File: config.mk
export PLATFORM = ihp-sg13g2
export DESIGN_NAME = i2s_rx_frontend
export DESIGN_NICKNAME = d
export VERILOG_FILES = /design/src/rtl/i2s_rx_frontend.sv
export SDC_FILE = /design/constraint.sdc
export NUM_CORES = 1
export LEC_CHECK = 0
export BUFFER_PORTS_ARGS = -buffer_cell sg13g2_buf_2
export CAP_MARGIN = 5
export CORE_MARGIN = 20
export CORE_UTILIZATION = 45
export DETAILED_ROUTE_END_ITERATION = 8
export PLACE_DENSITY = 0.65
export RECOVER_POWER = 100
export SYNTH_ARGS = -nofsm -noshare
export SYNTH_HDL_FRONTEND = slang
export SYNTH_SLANG_ARGS = --single-unit
File: constraint.sdc
create_clock -name clk -period 2.5 [get_ports clk]
set_input_delay 0.125 -clock clk [delete_from_list [all_inputs] [get_ports clk]]
set_output_delay 0.125 -clock clk [all_outputs]
set_load 0.03 [all_outputs]
File: src/rtl/i2s_rx_frontend.sv
// I2S receiver front end: synchronises an external bit clock, deserialises left/right
// words and emits one mono sample per stereo frame with a single-cycle strobe.
module i2s_rx_frontend #(
    parameter int DATA_WIDTH = 16,
    parameter int SLOT_WIDTH = 32,
    parameter int MONO_SEL   = 2
) (
    input  logic                  clk,
    input  logic                  rst,
    input  logic                  i2s_bclk,
    input  logic                  i2s_lrck,
    input  logic                  i2s_sdata,
    input  logic                  enable,
    input  logic                  err_clr,
    output logic [DATA_WIDTH-1:0] audio_out,
    output logic [DATA_WIDTH-1:0] audio_left,
    output logic [DATA_WIDTH-1:0] audio_right,
    output logic                  sample_valid,
    output logic                  frame_err
);
    localparam int CW = $clog2(SLOT_WIDTH + 2);

    typedef enum logic [1:0] {WAIT_SYNC, SHIFT, PAD} state_t;

    state_t                state, state_nx;
    logic [2:0]            bclk_sync;
    logic [1:0]            lrck_sync, sdata_sync;
    logic                  rise, lrck_s, sdata_s, boundary;
    logic                  lrck_q;
    logic [CW-1:0]         bit_cnt, bit_cnt_nx, bit_cnt_inc;
    logic                  chan, chan_nx;
    logic [DATA_WIDTH-1:0] shreg, shreg_nx, left_hold, lh_nx, right_hold, rh_nx;
    logic                  left_ok, left_ok_nx;
    logic                  frame_done, frame_done_nx;
    logic                  err_set;
    logic [DATA_WIDTH:0]   avg_sum;
    logic [DATA_WIDTH-1:0] mono;

    assign rise        = bclk_sync[1] & ~bclk_sync[2];
    assign lrck_s      = lrck_sync[1];
    assign sdata_s     = sdata_sync[1];
    assign boundary    = rise && (lrck_s != lrck_q);
    assign bit_cnt_inc = bit_cnt + 1'b1;

    always_ff @(posedge clk or posedge rst) begin
        if (rst) begin
            bclk_sync  <= '0;
            lrck_sync  <= '0;
            sdata_sync <= '0;
            lrck_q     <= 1'b0;
        end else begin
            bclk_sync  <= {bclk_sync[1:0], i2s_bclk};
            lrck_sync  <= {lrck_sync[0], i2s_lrck};
            sdata_sync <= {sdata_sync[0], i2s_sdata};
            if (rise)
                lrck_q <= lrck_s;
        end
    end

    always_ff @(posedge clk or posedge rst) begin
        if (rst) begin
            state      <= WAIT_SYNC;
            bit_cnt    <= '0;
            chan       <= 1'b0;
            shreg      <= '0;
            left_hold  <= '0;
            right_hold <= '0;
            left_ok    <= 1'b0;
            frame_done <= 1'b0;
        end else begin
            state      <= state_nx;
            bit_cnt    <= bit_cnt_nx;
            chan       <= chan_nx;
            shreg      <= shreg_nx;
            left_hold  <= lh_nx;
            right_hold <= rh_nx;
            left_ok    <= left_ok_nx;
            frame_done <= frame_done_nx;
        end
    end

    always_comb begin
        state_nx      = state;
        bit_cnt_nx    = bit_cnt;
        chan_nx       = chan;
        shreg_nx      = shreg;
        lh_nx         = left_hold;
        rh_nx         = right_hold;
        left_ok_nx    = left_ok;
        frame_done_nx = 1'b0;
        err_set       = 1'b0;
        if (!enable) begin
            state_nx   = WAIT_SYNC;
            left_ok_nx = 1'b0;
            bit_cnt_nx = '0;
        end else if (rise) begin
            case (state)
                WAIT_SYNC: begin
                    // Only a right-to-left transition marks a frame start.
                    if (boundary && !lrck_s) begin
                        state_nx   = SHIFT;
                        chan_nx    = 1'b0;
                        bit_cnt_nx = '0;
                    end
                end
                SHIFT: begin
                    if (boundary) begin
                        err_set    = 1'b1;
                        left_ok_nx = 1'b0;
                        shreg_nx   = '0;
                        chan_nx    = lrck_s;
                        bit_cnt_nx = '0;
                    end else begin
                        shreg_nx   = {shreg[DATA_WIDTH-2:0], sdata_s};
                        bit_cnt_nx = bit_cnt_inc;
                        if (bit_cnt_inc == CW'(DATA_WIDTH)) begin
                            state_nx = PAD;
                            if (chan) begin
                                rh_nx = shreg_nx;
                                if (left_ok) begin
                                    frame_done_nx = 1'b1;
                                    left_ok_nx    = 1'b0;
                                end
                            end else begin
                                lh_nx      = shreg_nx;
                                left_ok_nx = 1'b1;
                            end
                        end
                    end
                end
                PAD: begin
                    if (boundary) begin
                        state_nx   = SHIFT;
                        chan_nx    = lrck_s;
                        bit_cnt_nx = '0;
                    end else if (bit_cnt_inc > CW'(SLOT_WIDTH)) begin
                        err_set    = 1'b1;
                        state_nx   = WAIT_SYNC;
                        left_ok_nx = 1'b0;
                        bit_cnt_nx = '0;
                    end else begin
                        bit_cnt_nx = bit_cnt_inc;
                    end
                end
                default: state_nx = WAIT_SYNC;
            endcase
        end
    end

    // Sign-extended sum cannot overflow; the shift keeps the floor of the average.
    assign avg_sum = {left_hold[DATA_WIDTH-1], left_hold} + {right_hold[DATA_WIDTH-1], right_hold};

    always_comb begin
        case (MONO_SEL)
            0:       mono = left_hold;
            1:       mono = right_hold;
            default: mono = DATA_WIDTH'(avg_sum >> 1);
        endcase
    end

    always_ff @(posedge clk or posedge rst) begin
        if (rst) begin
            audio_out    <= '0;
            audio_left   <= '0;
            audio_right  <= '0;
            sample_valid <= 1'b0;
            frame_err    <= 1'b0;
        end else begin
            sample_valid <= 1'b0;
            if (frame_done && enable) begin
                sample_valid <= 1'b1;
                audio_left   <= left_hold;
                audio_right  <= right_hold;
                audio_out    <= mono;
            end
            if (err_set)
                frame_err <= 1'b1;
            else if (err_clr)
                frame_err <= 1'b0;
        end
    end
endmodule

==> results of run 1 <==
## final cells by class
type                    instances  area share [%]
clock buffers                  49           12.55
clock inverters                12          0.5448
inverters                      33           1.498
multi-input cells             347           30.78
flip-flops and latches        116           47.40
repair buffers                113           7.234
## per-stage QoR
| step | power, µW | area, µm² | std cells | hold slack [ps] |
|---|---|---|---|---|
| 6_report | 5366 | 11990 | 670 | 28.46 |
| 5_1_grt | 5514 | 11990 | 670 | 22.55 |
| 4_1_cts | 5392 | 12090 | 670 | 14.10 |
| 3_5_place_dp | 2732 | 10460 | 605 | 184.2 |
| 3_3_place_gp | 2728 | 10460 | 605 | 185.7 |
| 2_1_floorplan | 2703 | 10260 | 541 | 157.2 |
## power by group through the flow
stage / Clock (µW) / Sequential, µW / Combinational [µW]
floorplan: 0 / 2620 / 81.2
global placement: 0 / 2620 / 109
detailed placement: 0 / 2620 / 111
CTS: 2670 / 2600 / 116
global route: 2780 / 2610 / 129
finish: 2650 / 2600 / 115
## registers in the layout (all words and copies together), names as in the netlist, 3 cells and up
signal and flops:
shreg 15, audio_right 16, audio_out 16, bit_cnt 6, bclk_sync 3, left_hold 16, audio_left 16, right_hold 16
## layer usage
layer | routed length, µm | vias up | GRT usage, % | part of all wire (%)
Metal2 | 9069 | 1835 | 15.80 | 55
Metal4 | 176 | 0 | 0 | 1.1
Metal1 | - | 2164 | - | -
Metal3 | 7341 | 52 | 9.885 | 44
Metal5 | 0 | - | 0 | 0
## worst max-delay path, stage by stage, from the launching register on
cell and delay (ps):
dfrbpq_1 180, nor2b_1 260, nand2_1 180, nand2b_1 130, nor4_1 530, buf_1 320, mux2_1 210
## cell usage after synthesis
| library cell | count | area (µm²) |
|---|---|---|
| nor3_1 | 7 | 63.50 |
| buf_1 | 30 | 217.7 |
| a221oi_1 | 7 | 101.6 |
| nand2_1 | 60 | 435.5 |
| nand3_1 | 24 | 217.7 |
| nor4_1 | 4 | 43.55 |
| and2_1 | 7 | 63.50 |
| a21o_1 | 9 | 114.3 |
| nor2b_1 | 6 | 54.43 |
| inv_1 | 33 | 179.6 |
| dfrbpq_1 | 116 | 5683 |
| buf_2 | 1 | 9.072 |
| nand2b_1 | 5 | 45.36 |
| nor2_1 | 26 | 188.7 |
| nand4_1 | 6 | 65.32 |
| o21ai_1 | 76 | 689.5 |
| a21oi_2 | 1 | 14.52 |
| nor2_2 | 1 | 10.89 |
| and2_2 | 1 | 10.89 |
| xor2_1 | 11 | 159.7 |
| a21oi_1 | 14 | 127.0 |
| a22oi_1 | 5 | 54.24 |
| buf_16 | 8 | 362.9 |
| buf_4 | 4 | 58.06 |
| or2_1 | 8 | 72.58 |
| and3_1 | 1 | 12.70 |
| nor4_2 | 2 | 43.55 |
| mux2_1 | 40 | 725.8 |
| mux2_2 | 2 | 39.92 |
| nand3b_1 | 1 | 12.70 |
| buf_8 | 2 | 47.17 |
| xnor2_1 | 23 | 333.8 |
## worst paths after layout
path                                from  cells past startpoint              to
max in group asynchronous            rst                      5  audio_right[5]
min in group asynchronous            rst                      2  audio_right[0]
hold / removal                    enable                      3       frame_err
setup reg to reg            bclk_sync[1]                      6   left_hold[12]
setup / recovery            bclk_sync[1]                      6   left_hold[12]
hold reg to reg            sdata_sync[0]                      0   sdata_sync[1]
## logic make-up (layout without fill, tap and decap cells)
family	count (synthesis)	after routing	share of synthesized area, %
compound gates	112	112	10.73
mux	42	42	7.464
flops	116	116	55.40
simple gates	159	159	13.07
buf+inv	78	207	8.525
xor+xnor	34	34	4.811
==> out/metrics.yaml, run 1 <==
outcome: "finished with violations"
violations: "max-fanout violations"
cp.required_ps: 2740
cp_max_fo: 8
antenna_found_initial: 0
grt_usage_pct: 6.250
avgSynthCellArea_um2: 18.96
dp_hpwl_um: 12060
remaining_drc_errors: 0
cts_setup_buffers: 0
power_frac_clock_pct: 49.3
cts.htree.levels: 5
synthesis.nets: 548
clock_latency_ps: 370
setup_viol: 0
synth_area_um2: 10260
antennaDiodeCount: 0
cts_buffers: 49
multiInputGateArea_um2: 3690
synth_cell_types: 32
clock_skew_ps: 12.31
yosysWarnings: 1
fillerInstances: 1210
cts-root-buf: "buf_8"
syn_inst: 541
grt_pass1_wl_um: 26660
cts_tree: "built"
final_cell_mix: "116 x dfrbpq_1, 103 x buf_1, 76 x o21ai_1, 60 x nand2_1, 45 x inv_1"
vdd_drop_max_uv: 3680
critPathLaunchType: "register"
utilization_pct: 53.96
period_needed_ps: 1924
ant_nets: 0
p_leak_uw: 0.7196
combPwrFrac_pct: 2.2
worst_slew_pin_slew_ps: 617.3
clockBufferDepth: 3
period_share_pct: 76.97
grt_pass1_vias: 4206
final_max_slew_viol_count: 0
vias_per_cell: 6.046
grt_max_degree: 17
syn2layout_area_growth_pct: 16.87
power.internal_uw: 4517
layout_commonest_cell: "dfrbpq_1"
power_switching_share_pct: 15.81
initial_core_util_pct: 46.17
coreArea_um2: 22220
drv_fanout: 1
fp.dieW_um: 191.0
hold_viol_final: 0
final-seq-area_um2: 5683
maxCapViolCount: 0
regToRegSetupSlack_ps: 580
critPathKind: "reg -> reg"
first_pass_iters: 4
ctsHoldBuffers: 4
slew_headroom_pct: 75.38
num_vias: 4051
tns_ps: 0
rows: 39
ctsResizeCount: 0
globalplace.congestion: 0.5073
seq_area_frac_synth_pct: 55.40
drt_wl_total_um: 16590
p_switching_uw: 848.4
p_per_area_nw_per_um2: 447.5
tap-cell-count: 0
pre_cts_ws_ps: 593.8
io_buffers: 56
cts.sinks: 116
grt_overflow_total: 0
ios: 57
crit_arrival_ps: 2170
drive_gt1_share_pct: 9.104
avgRoutedWirePerCell_um: 24.76
num-nets-final: 667
fp.dieH_um: 191.0
pwr-share-seq_pct: 48.5
rsz0062_at_grt: "false"
cp-end-kind: "register"
min_path_type: "in -> reg"
cts.clk_slew.worst_paths_ps: 20
finalWorstSetupSlack_ps: 575.8
die_area_um2: 36480
fmax_ghz: 0.5197
drt_iter0_drc: 172
ys_seq_elements: 116
Power figures use the tool's default switching activity.
==> inputs of run 2 (changes only) <==
- PLACE_DENSITY: 0.65 -> 0.68
- clock period: 2.5 -> 1.7 ns (I/O delays scaled with it)
==> run 2 against run 1 <==
  * The run still ends with max-fanout violations unresolved
  * Utilization is 1.2 points higher
  * Wire length is 3.3% higher
  * Sequential power is 47% higher
  * Non-clock buffer count is 25 higher
  * Sequential share of layout area is 0.94 points lower
  * Critical path type unchanged
  * Critical endpoint is now audio_out[14]
  * Largest cell class unchanged
  * Highest routed layer unchanged
==> out/metrics.yaml, run 2 (synthesis results as in run 1) <==
drt_iter0_drc: 186
wirelength_metal2_um: 9336
vdd_drop_max_uv: 6318
fillerInstances: 1187
rsz0062_at_grt: "true"
final_max_slew_viol_count: 0
final_cell_mix: "116 x buf_1, 112 x dfrbpq_1, 76 x o21ai_1, 60 x nand2_1, 45 x inv_1"
path_cells: "buf_1, and2_1, a221oi_1, o21ai_1, nand4_1, nand4_1, buf_4, buf_1, a221oi_1, nor2_1, a21o_1, a221oi_1"
crit_arrival_ps: 1840
critPathKind: "reg -> reg"
p_leak_uw: 0.7095
first_pass_iters: 4
io_buffers: 56
use_metal4_pct: 0
grt_pass1_vias: 4404
cts_tree: "built"
cts.clk_slew.worst_paths_ps: 20
grt_overflow_total: 0
drive_gt1_share_pct: 11.08
cts_buffers: 49
die_area_um2: 36480
fmax_ghz: 0.6161
drv_fanout: 1
min_path_type: "reg -> reg"
antennaDiodeCount: 0
worst_slew_pin_slew_ps: 317.6
antenna_found_initial: 0
fin_cells: 695
remaining_drc_errors: 0
crit_path_top_delay_cell: "dfrbpq_1"
cp_slowest_stage_delay_ps: 190
metal3_usage_pct: 10.33
syn2layout_area_growth_pct: 19.38
layout_commonest_cell: "buf_1"
routed-wl-metal4_um: 338
avgRoutedWirePerCell_um: 24.65
hold_viol_final: 0
ios: 57
drt_wl_total_um: 17130
cp_max_fo: 5
finalWorstSetupSlack_ps: 76.80
dp_hpwl_um: 12490
gr-usage-metal2_pct: 16.74
clock_latency_ps: 370
cts.sinks: 116
cts-root-buf: "buf_8"
top_usage_layer: "Metal2"
outcome: "finished with violations"
clock_skew_ps: 21.67
clockBufferDepth: 3
cpMostUsedCell: "a221oi_1"
dr_wl_metal3_um: 7455
critPathLaunchType: "register"
grt_pass1_wl_um: 28200
initial_core_util_pct: 46.17
p_per_area_nw_per_um2: 644.4
num_vias: 4191
period_share_pct: 95.48
utilization_pct: 55.12
fin_hold_ws_ps: 174.8
num-nets-final: 692
coreArea_um2: 22220
maxCapViolCount: 0
crit_family: "compound AO/OA/AOI/OAI gates"
grt_usage_pct: 6.582
tns_ps: 0
ant_nets: 0
tap-cell-count: 0
cts.htree.levels: 5
vias_per_cell: 6.030
grt_max_degree: 17
pre_cts_ws_ps: 27.69
crit_buf_inv: 3
globalplace.congestion: 0.4958
rows: 39
violations: "max-fanout violations"
cp.required_ps: 1920
period_needed_ps: 1623
setup_viol: 0
fp.dieH_um: 191.0
slew_headroom_pct: 87.33
placed_cells: 621
cp-end-kind: "register"
fp.dieW_um: 191.0
## run 2: power breakdown
part,switching (µW),total (µW),internal (µW)
Sequential,49.4,3830,3780
Combinational,111,174,62.8
Clock,1090,3890,2800
Total,1250,7890,6650
## run 2: layout make-up
class	count	area, µm²	area share [%]
timing repair buffer	138	1105	9.022
multi-input combinational	347	3703	30.24
sequential	116	5690	46.46
clock inverter	12	65.32	0.5333
clock buffer	49	1504	12.28
inverter	33	179.6	1.467
## run 2: metrics by stage
stage	total power, µW	area [µm²]
6_report	7892	12250
5_1_grt	8130	12250
4_1_cts	7929	12270
3_5_place_dp	4020	10610
3_3_place_gp	4013	10610
2_1_floorplan	3963	10260
## run 2: layer usage
layer   share of wire (%)  vias to the layer above
Metal1                  -                     2225
Metal3                 44                       56
Metal2                 55                     1910
Metal5                  0                        -
Metal4                2.0                        0
## run 2: path summary, 6_finish.rpt
kind,start,endpoint,cells past startpoint,slack (ps)
setup / recovery,right_hold[1],audio_out[14],12,80
hold / removal,bclk_sync[0],bclk_sync[1],0,170
setup reg to reg,right_hold[1],audio_out[14],12,80
hold reg to reg,bclk_sync[0],bclk_sync[1],0,170
max in group asynchronous,rst,audio_left[14],4,1130
min in group asynchronous,rst,right_hold[5],3,210
## run 2: repair_timing
| item | CTS | global route |
|---|---|---|
| setup endpoints to repair | 0 | 9 |
| resized for setup | 0 | 7 |
| hold buffers | 6 | 0 |
| hold endpoints to repair | 9 | 0 |
| setup buffers | 0 | 7 |
==> inputs of run 3 (changes only) <==
- BUFFER_PORTS_ARGS: -buffer_cell sg13g2_buf_2 -> unset
- DONT_BUFFER_PORTS: unset -> 1
- PLACE_DENSITY: 0.68 -> unset
- clock period: 1.7 -> 1.5 ns (I/O delays scaled with it)
==> run 3 against run 2 <==
  * The flow finishes with violations (max-fanout violations, negative setup slack)
  * Global-route usage grew 0.34 points
  * First-iteration DRC count shrank 1.6%
  * Cell area grew 1.5%
  * Power grew 14%
  * Sequential power grew 13%
  * Setup slack lost 170 ps
  * Die area is the same
  * Critical path depth grew 1
  * Largest cell class unchanged
  * Largest power group unchanged
==> out/metrics.yaml, run 3 (synthesis results as in run 1) <==
finalWorstSetupSlack_ps: -88.42
cp_slowest_stage_delay_ps: 200
power_switching_share_pct: 16.01
grt_pass1_wl_um: 29020
worst_slew_pin_slew_ps: 256.5
final_cell_mix: "116 x buf_1, 110 x dfrbpq_1, 76 x o21ai_1, 58 x nand2_1, 45 x inv_1"
setup_viol: 7
critPathLaunchType: "register"
cts_tree: "built"
p_leak_uw: 0.7067
rows: 39
placed_cells: 596
clock_skew_ps: 6.447
cpMostUsedCell: "o21ai_1"
clockBufferDepth: 3
slew_headroom_pct: 89.77
path_cells: "buf_1, and2_1, a221oi_1, o21ai_1, buf_4, nand4_1, nand4_1, buf_2, o21ai_1, o21ai_1, buf_1, a21oi_2, a221oi_1"
cp-end-kind: "register"
p_switching_uw: 1436
drive_gt1_share_pct: 13.96
dp_hpwl_um: 12440
avgRoutedWirePerCell_um: 25.78
antenna_found_initial: 0
cts.sinks: 116
fp.dieH_um: 191.0
grt_usage_pct: 6.927
num-nets-final: 699
crit_path_top_delay_cell: "dfrbpq_2"
globalplace.congestion: 0.5012
syn2layout_area_growth_pct: 21.21
antennaDiodeCount: 0
min_path_type: "in -> reg"
vdd_drop_max_uv: 69360
period_needed_ps: 1588
critPathKind: "reg -> reg"
power.internal_uw: 7531
remaining_drc_errors: 0
cp_max_fo: 5
drv_fanout: 1
p_per_area_nw_per_um2: 721.2
fin_cells: 702
outcome: "finished with violations"
vias_per_cell: 6.003
crit_arrival_ps: 1810
tns_ps: -410.7
power_frac_clock_pct: 49.5
cts.htree.levels: 5
cts_buffers: 49
drt_iter0_drc: 183
drt_wl_total_um: 18100
initial_core_util_pct: 46.17
period_share_pct: 105.9
cts.clk_slew.worst_paths_ps: 20
grt_pass1_vias: 4425
tap-cell-count: 0
ios: 57
final_max_slew_viol_count: 0
pwr-share-seq_pct: 48.4
fp.dieW_um: 191.0
io_buffers: 0
grt_overflow_total: 0
first_pass_iters: 4
violations: "max-fanout violations, negative setup slack"
clock_latency_ps: 360
pre_cts_ws_ps: -117.7
fmax_ghz: 0.6296
layout_commonest_cell: "buf_1"
die_area_um2: 36480
num_vias: 4214
coreArea_um2: 22220
grt_max_degree: 17
rsz0062_at_grt: "true"
maxCapViolCount: 0
cp.required_ps: 1730
ant_nets: 0
combPwrFrac_pct: 2.2
hold_viol_final: 0
cts-root-buf: "buf_8"
[run 3: cell type report]
| type | count | area (µm²) |
|---|---|---|
| sequential | 116 | 5694 |
| clock inverter | 12 | 65.32 |
| timing repair buffer | 145 | 1227 |
| fill | 1157 | 9785 |
| inverter | 33 | 179.6 |
| multi-input combinational | 347 | 3765 |
| clock buffer | 49 | 1504 |
[run 3: routing by layer]
metal   vias up  wire, µm  global-route usage [%]
Metal4        4       591                  0.2349
Metal2     1877      9743                   17.65
Metal3       91      7721                   10.66
Metal1     2242         -                       -
Metal5        -        41                       0
[run 3: path summary, 6_finish.rpt]
check                      slack (ps)             end  cells past startpoint           from
max                               -90   audio_out[14]                     13  right_hold[1]
min                                70  audio_right[6]                      3         enable
max reg2reg                       -90   audio_out[14]                     13  right_hold[1]
min reg2reg                       190    lrck_sync[1]                      0   lrck_sync[0]
max in group asynchronous         600   right_hold[7]                      4            rst
min in group asynchronous         380   sdata_sync[0]                      2            rst
[run 3: power groups by stage]
stage          logic, µW  clock network (µW)  registers (µW)
3_3_place_gp         176                   0            4360
2_1_floorplan        135                   0            4360
3_5_place_dp         182                   0            4370
4_1_cts              196                4480            4340
5_1_grt              220                4660            4350
6_report             195                4440            4340
[run 3: what timing repair did]
action,4_1_cts,5_1_grt
setup buffers,36,15
pin swaps,18,23
resized for setup,12,21
hold endpoints to repair,15,0
setup endpoints to repair,7,29
hold buffers,7,0
[run 3: critical path: cells and delay by family, from the launching register on]
family	cells	cell delay, ps
compound gates	6	530
buf+inv	4	430
flops	1	200
simple gates	3	290
[run 3: metrics by stage]
stage | power, µW | hold WS, ps | utilization [%] | instance area [µm²]
final | 8968 | 72.07 | 55.96 | 12430
after floorplan | 4491 | 107.2 | - | 10260
after global placement | 4540 | 107.4 | 46.53 | 10340
after global routing | 9227 | 47.11 | 55.96 | 12430
after CTS | 9012 | 56.95 | 55.44 | 12320
after detailed placement | 4550 | 107.4 | 46.53 | 10340
